[src/rtl/timer_device.sv]
// Memory-mapped countdown timer with CTRL/PRESET/COUNT registers and a maskable interrupt request.
// Ports: clk, reset (async, active-low), Addr/WE/ByteEn/DataIn store port, DataOut combinational read, IRQ out.
// Store latency: registers update on the edge that samples WE; DataOut is combinational, so reads have zero latency.
// Build option: define TIMER_STATE_READBACK_EN to expose FSM state in CTRL[6:4].
module timer_device #(
   parameter int               CNT_W        = 32,
   parameter logic [CNT_W-1:0] PRESET_RESET = '0
) (
   input  logic        clk,
   input  logic        reset,
   input  logic [1:0]  Addr,
   input  logic        WE,
   input  logic [3:0]  ByteEn,
   input  logic [31:0] DataIn,
   output logic [31:0] DataOut,
   output logic        IRQ
);

   typedef enum logic [1:0] {
      IDLE = 2'd0,
      LOAD = 2'd1,
      CNT  = 2'd2,
      INT  = 2'd3
   } state_t;

   state_t           state;
   state_t           nextState;

   logic             ctrlEn;
   logic [1:0]       ctrlMode;
   logic             ctrlIm;
   logic [CNT_W-1:0] preset;
   logic [CNT_W-1:0] count;
   logic [CNT_W-1:0] countNext;
   logic             hwClrEn;

   logic             ctrlWr;
   logic             presetWr;
   logic [31:0]      presetExt;
   logic [31:0]      countExt;
   logic [31:0]      presetMerged;

   // A CTRL store with no byte enabled is not a write at all; any enabled
   // lane counts as a CTRL write (and releases a one-shot INT), even if it
   // does not touch byte 0 where the control bits live.
   assign ctrlWr   = WE && (Addr == 2'd0) && (|ByteEn);
   assign presetWr = WE && (Addr == 2'd1) && (|ByteEn);

   assign presetExt = 32'(preset);
   assign countExt  = 32'(count);

   always_comb begin
      presetMerged = presetExt;
      for (int i = 0; i < 4; i++) begin
         if (ByteEn[i]) begin
            presetMerged[8*i +: 8] = DataIn[8*i +: 8];
         end
      end
   end

   // FSM state register
   always_ff @(posedge clk or negedge reset) begin
      if (!reset) begin
         state <= IDLE;
      end else begin
         state <= nextState;
      end
   end

   // FSM next-state and counter datapath
   always_comb begin
      nextState = state;
      countNext = count;
      hwClrEn   = 1'b0;
      case (state)
         IDLE: begin
            if (ctrlEn) begin
               nextState = LOAD;
            end
         end
         LOAD: begin
            if (!ctrlEn) begin
               nextState = IDLE;
            end else begin
               countNext = preset;
               nextState = CNT;
            end
         end
         CNT: begin
            if (!ctrlEn) begin
               nextState = IDLE;
            end else if (count <= CNT_W'(1)) begin
               countNext = '0;
               nextState = INT;
               // One-shot (and the undefined 1x modes) disarm on expiry.
               if (ctrlMode != 2'b01) begin
                  hwClrEn = 1'b1;
               end
            end else begin
               countNext = count - CNT_W'(1);
            end
         end
         INT: begin
            // A CTRL write always returns to IDLE, even when it coincides
            // with the auto-reload transition.
            if (ctrlWr) begin
               nextState = IDLE;
            end else if (ctrlMode == 2'b01) begin
               nextState = LOAD;
            end
         end
         default: nextState = IDLE;
      endcase
   end

   // Register file; CPU writes take priority over the hardware Enable clear.
   always_ff @(posedge clk or negedge reset) begin
      if (!reset) begin
         ctrlEn   <= 1'b0;
         ctrlMode <= 2'b00;
         ctrlIm   <= 1'b0;
         preset   <= PRESET_RESET;
         count    <= '0;
      end else begin
         count <= countNext;
         if (ctrlWr && ByteEn[0]) begin
            ctrlEn   <= DataIn[0];
            ctrlMode <= DataIn[2:1];
            ctrlIm   <= DataIn[3];
         end else if (hwClrEn) begin
            ctrlEn <= 1'b0;
         end
         if (presetWr) begin
            preset <= presetMerged[CNT_W-1:0];
         end
      end
   end

   // Decoded from registered state only, so it cannot glitch.
   assign IRQ = (state == INT) && ctrlIm;

   always_comb begin
      DataOut = '0;
      case (Addr)
         2'd0: begin
            DataOut[3:0] = {ctrlIm, ctrlMode, ctrlEn};
`ifdef TIMER_STATE_READBACK_EN
            DataOut[5:4] = state;
            DataOut[6]   = (state == INT);
`else
            DataOut[6:4] = 3'b000;
`endif
         end
         2'd1:    DataOut = presetExt;
         2'd2:    DataOut = countExt;
         default: DataOut = '0;
      endcase
   end

endmodule

[config.mk]
export PLATFORM = asap7
export DESIGN_NAME = timer_device
export DESIGN_NICKNAME = d
export VERILOG_FILES = /design/src/rtl/timer_device.sv
export SDC_FILE = /design/constraint.sdc
export NUM_CORES = 1
export LEC_CHECK = 0
export ABC_AREA = 1
export BUFFER_PORTS_ARGS = -buffer_cell BUFx3_ASAP7_75t_R
export CAP_MARGIN = 20
export CORE_ASPECT_RATIO = 1.75
export CORE_MARGIN = 1.2
export CORE_UTILIZATION = 55
export CORNER = BC
export CTS_CLUSTER_SIZE = 24
export DETAILED_ROUTE_END_ITERATION = 12
export GPL_ROUTABILITY_DRIVEN = 0
export GPL_TIMING_DRIVEN = 0
export PLACE_DENSITY = 0.78
export RECOVER_POWER = 100
export REMOVE_ABC_BUFFERS = 1
export SLEW_MARGIN = 25
export SYNTH_ARGS = -nofsm -noshare
export SYNTH_HDL_FRONTEND = slang
export SYNTH_SLANG_ARGS = --single-unit
[constraint.sdc]
# times in ps, capacitances in fF
create_clock -name clk -period 270 [get_ports clk]
set_input_delay 13.5 -clock clk [delete_from_list [all_inputs] [get_ports clk]]
set_output_delay 13.5 -clock clk [all_outputs]
set_load 2 [all_outputs]
==> results of run 1 <==
==> routing by layer <==
| metal | up-vias | part of all wire [%] |
|---|---|---|
| M4 | 57 | 7.1 |
| M7 | - | 0 |
| M3 | 336 | 60 |
| M5 | 0 | 3.8 |
| M2 | 3330 | 29 |
| M6 | 0 | 0 |
| M1 | 2336 | - |
==> worst max-delay path, cell delays in order, from the launching register on <==
cell and delay (ps):
DFFASRHQNx1 63, NAND2x2 22, NOR2x2 16, NAND2x1 20, NOR2x2 20, AOI21x1 16
BUFx2 28, BUFx10 25, OAI21x1 11, AOI21x1 10
==> area by class of cell <==
| type | instances | area share [%] |
|---|---|---|
| multi-input combinational | 417 | 45.1 |
| sequential | 70 | 27.8 |
| timing repair buffer | 175 | 14.3 |
| inverter | 85 | 3.91 |
| tap | 112 | 3.42 |
| tie | 70 | 3.21 |
| clock buffer | 15 | 2.14 |
| clock inverter | 1 | 0.0763 |
==> per-stage QoR <==
step / hold WS [ps] / util [%] / setup TNS (ps) / area (um^2) / power, mW
after floorplan: -3.40 / - / -1692 / 76.4 / 1.78
after global placement: 28.4 / 64.6 / -3193 / 86.0 / 1.98
after detailed placement: 28.7 / 65.1 / -726 / 86.6 / 2.00
after CTS: 0.165 / 72.0 / 0 / 95.9 / 2.35
after global routing: 1.17 / 71.8 / 0 / 95.5 / 2.41
final: 2.18 / 71.8 / 0 / 95.5 / 2.34
==> sequential cells by signal (all words and copies together) (netlist names) <==
signal,cells
count,32
ctrlEn,1
ctrlIm,1
ctrlMode,2
preset,32
state,2
==> power by group <==
group          internal [mW]  switching, mW  leakage, nW
logic                  0.524          0.691         38.1
clock network          0.193          0.142         1.77
registers              0.570          0.216         8.13
==> worst paths after layout <==
| kind | startpoint | to | cells after the start |
|---|---|---|---|
| worst max-delay path | count[16]$_DFFE_PN0P_ | count[18]$_DFFE_PN0P_ | 9 |
| worst min-delay path | ByteEn[1] | preset[9]$_DFFE_PN0P_ | 3 |
| worst max register to register | count[16]$_DFFE_PN0P_ | count[18]$_DFFE_PN0P_ | 9 |
| worst min register to register | count[31]$_DFFE_PN0P_ | count[31]$_DFFE_PN0P_ | 1 |
| max in group asynchronous | reset | count[2]$_DFFE_PN0P_ | 5 |
| min in group asynchronous | reset | preset[21]$_DFFE_PN0P_ | 4 |
==> what timing repair did <==
action / 4_1_cts / 5_1_grt
hold endpoints to repair: 54 / 29
hold buffers: 95 / 2
pin swaps: 0 / 1
resized for setup: 3 / 0
endpoints found under the setup margin: 29 / 9
setup buffers: 0 / 1
cloned: 1 / 0
==> cells by family (layout without fill, tap and decap cells) <==
logic type,after synthesis,after routing
buffers and inverters,111,276
other,1,70
flip-flops,70,70
XOR/XNOR,15,15
AO/OA/AOI/OAI,172,172
AND/OR/NAND/NOR,229,230
==> cell usage in the layout (no fill, tap or decap), types with 4 or more instances in the layout <==
cell         Yosys  routed
AND2x2           6       5
AND3x1          37      37
AO21x1          41      41
AO22x1          32      32
AOI21x1         39      39
AOI22x1         10      10
BUFx2           23     136
BUFx3            0      37
BUFx4            0       9
DFFASRHQNx1     70      70
INVx1           85      84
NAND2x1         74      76
NAND2x2         15      13
NOR2x1          89      89
NOR2x2           3       4
OA21x2          31      31
OAI21x1         16      16
TIEHIx1          1      70
XOR2x2          14      14
==> run metrics, run 1 <==
Synth cell types=26; P&R area growth vs syn=26.6%; most common cell in the netlist=NOR2x1; pwr dens=24500 nW/um^2; Worst Path Required=around 300 ps; Avg Inst Size Synth=0.126 um^2; largest net degree at the start of global routing=71; worst setup margin=15.8 ps; Syn. warnings=1; Setup CP Type=reg -> reg; run status=completed; Slew Viols, Final=0; Clock Skew=roughly 3.7 ps; M2 usage=19.7%; Die ar.=201 um^2; Port-buffer cells=73; M4 Resource Use GR=2.25%; Rows=56; Critical Path End Type=flip-flop; global-route wire length before repair=~2900 um; async set-reset flop share out of synthesis=100%; largest family of logic cells by synthesized area=simple AND/OR/NAND/NOR gates; CP Launch Type=flip-flop; xor/xnor share of the synthesized area=3.19%; CTS max path bufs=2; core area=133 um^2; Via Count=6059; ANT nets after route=0; Post-DP HPWL=1260 um; Die Y=17.9 um; top cells by count, synth=NOR2x1, INVx1, NAND2x1; number of setup violations in the final report=0; unrepaired setup endpoints after global routing=no; DR WL/cell=1.90 um; io pins=74; clock-pin slew on the worst setup and hold paths=19 ps; Synth area leaders=DFFASRHQNx1, NOR2x1, NAND2x1, AOI21x1, AO22x1; total global-route track usage=11.1%; top cell type's share of synthesized area=35.2%; Max FO, Critical Path=11; layout net count=869; worst path arrival time=287 ps; dpl cells=~830; Non-Filler Instances=945; Compound-Gate Fraction of Synth Area=25.7%; Filler Cell Count=about 730; Total Wirelength=1800 um; final period utilization=94.1%; TritonCTS clock tree=done; Root Buffer=BUFx4; simple-gate area share of the yosys netlist=28.2%; Diodes inserted=0; Rel. slew slack=51.7%; fin crit period=between 200 and 300 ps; initial core utilization=between 50% and 60%; FF+latch count, synth=70; multi-input logic area=43.1 um^2; Clk Latency, worst-skew pair=48 ps; sequential-to-total area share from yosys stat=35.2%; # DRC=0; CTS H-Tree Depth=3; Syn Inst Count=598; R2R setup slack=16 ps; Die Wd=roughly 11 um; most used routing layer=M3; drt pass-1 iters=6; M3 wire len=1080 um; total CTS buffers=9; Via density=6.41; vias in the first global route=slightly above 6000; synthesized-area fraction occupied by adder cells=0%; max-cap violations=0; routed wl M4=127 um; drt first-iter violations=90; P_leak=between 40 and 50 nW; Yosys top cell by area=DFFASRHQNx1; Fin. Hold Viols=0; M2 Routed Length=525 um; share of layout cells above drive strength 1=31.6%; cell area after synthesis=75.5 um^2; Place WS=-39.0 ps; Post-synth top flop=DFFASRHQNx1; Register Area=about 27 um^2; total grt overflow=0; Peak Freq=3.93 GHz; clock sinks=70; Slew @ Worst Pin=155 ps; Peak VDD IR=5.71 mV; GR Layer Usage M3=27.7%; Hold Path Class=in -> reg
Note: power is estimated with default switching activity, not from simulation.
==> inputs of run 2 (changes only) <==
--- a/config.mk
+++ b/config.mk
@@ -15,7 +15,6 @@
 export CTS_CLUSTER_SIZE = 24
 export DETAILED_ROUTE_END_ITERATION = 12
 export GPL_ROUTABILITY_DRIVEN = 0
-export GPL_TIMING_DRIVEN = 0
 export PLACE_DENSITY = 0.78
 export RECOVER_POWER = 100
 export REMOVE_ABC_BUFFERS = 1
==> run 2 against run 1 <==
Net effect: combinational power about the same; clock-buffer cell count down 2; final area down 0.35%; register-to-register slack better by 8 ps; via count up 1.2%; wire length up 1.2%; non-clock buffer count up 9; fmax up 3.3%; utilization down 0.25 points; clock power down 4%; largest cell class unchanged; largest power group unchanged.
==> run metrics, run 2 (synthesis results as in run 1) <==
run status=completed (unchanged); Rows=56 (unchanged); fin crit period=246 ps (was 254 ps); Hold Path Class=in -> reg (unchanged); Non-Filler Instances=953 (was 945); Clock power frac=14.1% (was 14.3%); M3 wire len=1110 um (was 1080 um); vias in the first global route=6083 (was 6033); clock-pin slew on the worst setup and hold paths=18 ps (was 19 ps); initial core utilization=56.7% (unchanged); commonest cells after routing, fill and taps aside=BUFx2, NOR2x1, INVx1 (unchanged); Post-DP HPWL=1300 um (was 1260 um); pwr dens=24100 nW/um^2 (was 24500 nW/um^2); number of setup violations in the final report=0 (unchanged); Setup CP Type=reg -> reg (unchanged); CTS max path bufs=2 (unchanged); share of layout cells above drive strength 1=31.3% (was 31.6%); core area=133 um^2 (unchanged); hold_buf cts=101 (was 95); setup TNS=0 ps (unchanged); drt pass-1 iters=4 (was 6); TritonCTS clock tree=done (unchanged); worst path arrival time=279 ps (was 287 ps); Die Y=17.9 um (unchanged); P&R area growth vs syn=26.2% (was 26.6%); Clk Latency, worst-skew pair=48 ps (about the same); ANT nets after route=0 (unchanged); global-route wire length before repair=2860 um (was 2870 um); most common cell after layout, fill and taps aside=BUFx2 (unchanged); Fin. Hold Viols=0 (unchanged); Peak VDD IR=6.97 mV (was 5.71 mV); unrepaired setup endpoints after global routing=no (unchanged); Total Wirelength=1820 um (was 1800 um); Root Buffer=BUFx4 (unchanged); # resized after CTS=0 (was 3); CTS H-Tree Depth=3 (unchanged); Clock Skew=3.59 ps (was 3.72 ps); Filler Cell Count=742 (was 727); Peak Freq=4.06 GHz (was 3.93 GHz); P_sw=1.05 mW (about the same); Int Power=1.25 mW (was 1.29 mW); CP Launch Type=flip-flop (unchanged); Critical Path End Type=flip-flop (unchanged); Slew Viols, Final=0 (unchanged); Worst Path Required=303 ps (about the same); # DRC=0 (unchanged); max-cap violations=0 (unchanged); total global-route track usage=11.2% (was 11.1%); Die ar.=201 um^2 (unchanged); Slew @ Worst Pin=155 ps (about the same); Register Area=26.5 um^2 (unchanged); dpl cells=833 (was 829); P_leak=47.3 nW (was 48.0 nW); Via Count=6129 (was 6059); Rel. slew slack=51.4% (was 51.7%); Power, Total=2.29 mW (was 2.34 mW); largest net degree at the start of global routing=71 (unchanged); final period utilization=91.1% (was 94.1%); Flop pwr share=34.2% (was 33.7%); Die Wd=11.3 um (unchanged); clock sinks=70 (unchanged); multi-input logic area=42.5 um^2 (was 43.1 um^2); DR WL/cell=1.91 um (was 1.90 um); Final Core Density=71.5% (was 71.8%); drt first-iter violations=129 (was 90); Via density=6.43 (was 6.41); io pins=74 (unchanged); Port-buffer cells=73 (unchanged); total CTS buffers=9 (unchanged); top flop regs=count (32), preset (32) (unchanged); Max FO, Critical Path=14 (was 11); Post-CTS Setup Bufs=0 (unchanged); Gate power share=51.6% (was 52.0%); Diodes inserted=0 (unchanged); total grt overflow=0 (unchanged); sw frac=45.6% (was 44.9%); layout net count=877 (was 869); routed wl M4=126 um (was 127 um); uppermost routed layer=M5 (unchanged); M2 Routed Length=517 um (was 525 um)
[run 2: cell type report]
class | instances | share of cell area [%]
Clock buffer | 13 | 1.82
Tap cell | 112 | 3.43
Clock inverter | 3 | 0.276
Tie cell | 70 | 3.22
Multi-Input combinational cell | 416 | 44.7
Timing Repair Buffer | 184 | 14.8
Inverter | 85 | 3.91
Sequential cell | 70 | 27.9
[run 2: per-layer routing]
metal	vias to the layer above	GRT usage (%)
M1	2351	-
M2	3351	19.4
M3	358	28.2
M4	69	2.21
M5	0	3.30
M6	0	0
M7	-	0
[run 2: worst paths after layout]
check	from	endpoint	slack (ps)	depth (start not counted)
worst max-delay path	count[8]$_DFFE_PN0P_	count[23]$_DFFE_PN0P_	24	8
worst min-delay path	DataIn[2]	ctrlMode[1]$_DFFE_PN0P_	0.5	4
worst max register to register	count[8]$_DFFE_PN0P_	count[23]$_DFFE_PN0P_	24	8
worst min register to register	count[31]$_DFFE_PN0P_	count[31]$_DFFE_PN0P_	42	1
max in group asynchronous	reset	count[8]$_DFFE_PN0P_	143	5
min in group asynchronous	reset	preset[22]$_DFFE_PN0P_	14	4
[run 2: critical path, stage by stage, from the launching register on]
cell and delay, ps:
DFFASRHQNx1 61, NAND2x1 31, NOR2x1 22, NAND2x1 13
NOR2x1 16, AOI21x1 15, BUFx2 40, OAI21x1 17
AOI21x1 11
[run 2: through the flow]
| stage | setup slack [ps] | area (um^2) | hold WS, ps |
|---|---|---|---|
| final | 24.0 | 95.2 | 0.464 |
| after global routing | 18.0 | 95.2 | 0.276 |
| after CTS | 46.5 | 96.1 | 0.231 |
| after detailed placement | 49.1 | 86.7 | 28.5 |
| after global placement | 50.8 | 86.7 | 28.5 |
| after floorplan | -61.8 | 76.4 | -3.40 |
[run 2: power groups by stage]
stage	sequential (mW)	clock, mW	combinational, mW
5_1_grt	0.795	0.335	1.23
3_5_place_dp	0.796	0	1.18
6_report	0.785	0.323	1.18
3_3_place_gp	0.793	0	1.17
2_1_floorplan	0.766	0	1.02
4_1_cts	0.786	0.322	1.22
==> inputs of run 3 (changes only) <==
--- a/config.mk
+++ b/config.mk
@@ -5,17 +5,15 @@
 export SDC_FILE = /design/constraint.sdc
 export NUM_CORES = 1
 export LEC_CHECK = 0
-export ABC_AREA = 1
 export BUFFER_PORTS_ARGS = -buffer_cell BUFx3_ASAP7_75t_R
 export CAP_MARGIN = 20
 export CORE_ASPECT_RATIO = 1.75
 export CORE_MARGIN = 1.2
-export CORE_UTILIZATION = 55
+export CORE_UTILIZATION = 40
 export CORNER = BC
 export CTS_CLUSTER_SIZE = 24
 export DETAILED_ROUTE_END_ITERATION = 12
 export GPL_ROUTABILITY_DRIVEN = 0
-export PLACE_DENSITY = 0.78
 export RECOVER_POWER = 100
 export REMOVE_ABC_BUFFERS = 1
 export SLEW_MARGIN = 25
==> constraint.sdc (replaced) <==
# times in ps, capacitances in fF
create_clock -name clk -period 280 [get_ports clk]
set_input_delay 14 -clock clk [delete_from_list [all_inputs] [get_ports clk]]
set_output_delay 14 -clock clk [all_outputs]
set_load 2 [all_outputs]
==> run 3 against run 2 <==
Net effect: largest cell class unchanged; non-clock buffer count up 11; critical path type unchanged; wire length down 4.3%; largest power group unchanged; register-to-register slack better by 2 ps; global-route usage down 2.5 points; clock skew down 0.37 ps.
==> run metrics, run 3 <==
layout net count=747 (was 877); Critical Path End Type=flip-flop (unchanged); Via Count=5586 (was 6129); top cells by count, synth=DFFASRHQNx1, OA21x2, NAND2x1, OAI22x1, INVx1 (was NOR2x1, INVx1, NAND2x1); io pins=74 (unchanged); Die Wd=12.4 um (was 11.3 um); initial core utilization=40.9% (was 56.7%); vias in the first global route=5485 (was 6083); number of setup violations in the final report=0 (unchanged); Diodes inserted=0 (unchanged); clock-pin slew on the worst setup and hold paths=17 ps (was 18 ps); drt pass-1 iters=4 (unchanged); Fin. Hold Viols=0 (unchanged); Port-buffer cells=73 (unchanged); Post-synth top flop=DFFASRHQNx1 (unchanged); Die ar.=249 um^2 (was 201 um^2); Slew Viols, Final=0 (unchanged); Clk Latency, worst-skew pair=48 ps (about the same); setup TNS=0 ps (unchanged); largest net degree at the start of global routing=71 (unchanged); Yosys top cell by area=DFFASRHQNx1 (unchanged); total global-route track usage=8.71% (was 11.2%); fin area=89.5 um^2 (was 95.2 um^2); most common cell after layout, fill and taps aside=BUFx2 (unchanged); routed wl M4=94 um (was 126 um); Root Buffer=BUFx4 (unchanged); Critical Path Max Stage Delay=61 ps (about the same); pwr dens=22600 nW/um^2 (was 24100 nW/um^2); core area=173 um^2 (was 133 um^2); worst setup margin=26.0 ps (was 24.0 ps); sequential-to-total area share from yosys stat=37.6% (was 35.2%); Int Power=1.18 mW (was 1.25 mW); fin crit period=254 ps (was 246 ps); top flop regs=count (32), preset (32) (unchanged); Gate power share=52.6% (was 51.6%); Die Y=20.0 um (was 17.9 um); run status=completed (unchanged); Clock power frac=12.9% (was 14.1%); unrepaired setup endpoints after global routing=no (unchanged); Worst Path Required=324 ps (was 303 ps); Setup CP Type=reg -> reg (unchanged); most common cell in the netlist=DFFASRHQNx1 (was NOR2x1); global-route wire length before repair=2760 um (was 2860 um); top cell type's share of synthesized area=37.6% (was 35.2%); Syn Inst Count=479 (was 598); post-place instance area=82.0 um^2 (was 86.7 um^2); FF+latch count, synth=70 (unchanged); max-cap violations=0 (unchanged); crit-path cells=AND3x1 > AND5x1 > AO31x2 > BUFx2 > NOR3x1 > OR3x2 (was NAND2x1 > NOR2x1 > NAND2x1 > NOR2x1 > AOI21x1 > BUFx2 > OAI21x1 > AOI21x1); M3 wire len=1030 um (was 1110 um); TritonCTS clock tree=done (unchanged); share of layout cells above drive strength 1=46.4% (was 31.3%); Clock Skew=3.22 ps (was 3.59 ps); Max FO, Critical Path=16 (was 14); Hold Path Class=in -> reg (unchanged); P&R area growth vs syn=26.6% (was 26.2%); worst path arrival time=298 ps (was 279 ps); final period utilization=90.7% (was 91.1%); Via density=6.66 (was 6.43); drt first-iter violations=105 (was 129); Synth area leaders=DFFASRHQNx1, OAI22x1, OA21x2, NAND2x1, AND2x2 (was DFFASRHQNx1, NOR2x1, NAND2x1, AOI21x1, AO22x1); Peak Freq=3.94 GHz (was 4.06 GHz); Rel. slew slack=45.0% (was 51.4%); cell area after synthesis=70.7 um^2 (was 75.5 um^2); ANT nets after route=0 (unchanged); Syn. warnings=1 (unchanged); sw frac=41.7% (was 45.6%); total CTS buffers=9 (unchanged); Flop pwr share=34.5% (was 34.2%); Slew @ Worst Pin=176 ps (was 155 ps); Avg Inst Size Synth=0.148 um^2 (was 0.126 um^2); # DRC=0 (unchanged); CP Launch Type=flip-flop (unchanged); DR WL/cell=2.08 um (was 1.91 um); P_sw=845 uW (was 1.05 mW); Synth cell types=42 (was 26); Place WS=43.4 ps (was 49.1 ps); Total Wirelength=1740 um (was 1820 um); CP max-delay cell=DFFASRHQNx1 (unchanged); M2 Routed Length=558 um (was 517 um); CTS max path bufs=2 (unchanged); Peak VDD IR=5.55 mV (was 6.97 mV); commonest cells after routing, fill and taps aside=BUFx2, DFFASRHQNx1, TIEHIx1 (was BUFx2, NOR2x1, INVx1); Post-CTS Setup Bufs=0 (unchanged); Post-DP HPWL=1280 um (was 1300 um); P_leak=44.5 nW (was 47.3 nW); async set-reset flop share out of synthesis=100% (unchanged); clock sinks=70 (unchanged); total grt overflow=0 (unchanged); CTS H-Tree Depth=3 (unchanged); Rows=64 (was 56)
-- run 3: cell type report --
type | count | area [um^2]
Sequential cell | 70 | 26.5
Fill cell | 990 | 83.1
Inverter | 25 | 1.09
Timing Repair Buffer | 195 | 15.3
Tie cell | 70 | 3.06
Clock buffer | 13 | 1.41
Clock inverter | 3 | 0.219
Multi-Input combinational cell | 335 | 38.2
Tap cell | 128 | 3.73
-- run 3: power by group through the flow --
stage               sequential (mW)  combinational (mW)  clock, mW
finish                        0.698                1.07      0.260
global route                  0.709                1.11      0.275
CTS                           0.701                1.08      0.263
detailed placement            0.711                1.05          0
global placement              0.709                1.04          0
floorplan                     0.769               0.700          0
-- run 3: path summary, 6_finish.rpt --
check	endpoint	from	depth (start not counted)	slack, ps
hold reg to reg	count[27]$_DFFE_PN0P_	count[27]$_DFFE_PN0P_	1	46
setup reg to reg	count[30]$_DFFE_PN0P_	count[17]$_DFFE_PN0P_	6	26
setup / recovery	count[30]$_DFFE_PN0P_	count[17]$_DFFE_PN0P_	6	26
min in group asynchronous	ctrlIm$_DFFE_PN0P_	reset	5	33
max in group asynchronous	preset[25]$_DFFE_PN0P_	reset	6	147
hold / removal	state[0]$_DFFE_PN0P_	WE	4	1
-- run 3: per-layer routing --
layer / track usage [%] / vias up / share of wire (%)
M1: - / 2129 / -
M5: 3.01 / 0 / 3.7
M3: 20.6 / 244 / 59
M2: 16.0 / 3151 / 32
M4: 1.95 / 62 / 5.4
M6: 0 / 0 / 0
M7: 0 / - / 0
-- run 3: repair_timing --
action	4_1_cts	5_1_grt
setup endpoints to repair	0	0
hold buffers	76	13
resized for setup	0	0
endpoints found under the hold margin	64	51
-- run 3: stage by stage --
stage	util (%)	hold slack, ps	std cells	total power [mW]
floorplan	-	-2.90	500	1.47
global placement	47.5	28.8	732	1.75
detailed placement	47.5	28.9	732	1.76
CTS	51.6	0.0778	824	2.04
global route	51.8	0.0772	839	2.09
finish	51.8	1.43	839	2.02
-- run 3: kinds of logic (layout without fill, tap and decap cells) --
kind of cell | Yosys count | count (layout) | synth area share (%)
simple gates | 169 | 169 | 25.0
compound gates | 162 | 162 | 28.4
buf+inv | 73 | 236 | 8.07
flops | 70 | 70 | 37.6
xor+xnor | 4 | 4 | 0.908
other cells | 1 | 70 | 0.0619
-- run 3: critical path: cells and delay by family, from the launching register on --
kind | cells | cell delay, ps
and+or+nand+nor | 4 | 115
AOI/OAI and AO/OA | 1 | 39
DFF | 1 | 61
buffers and inverters | 1 | 32
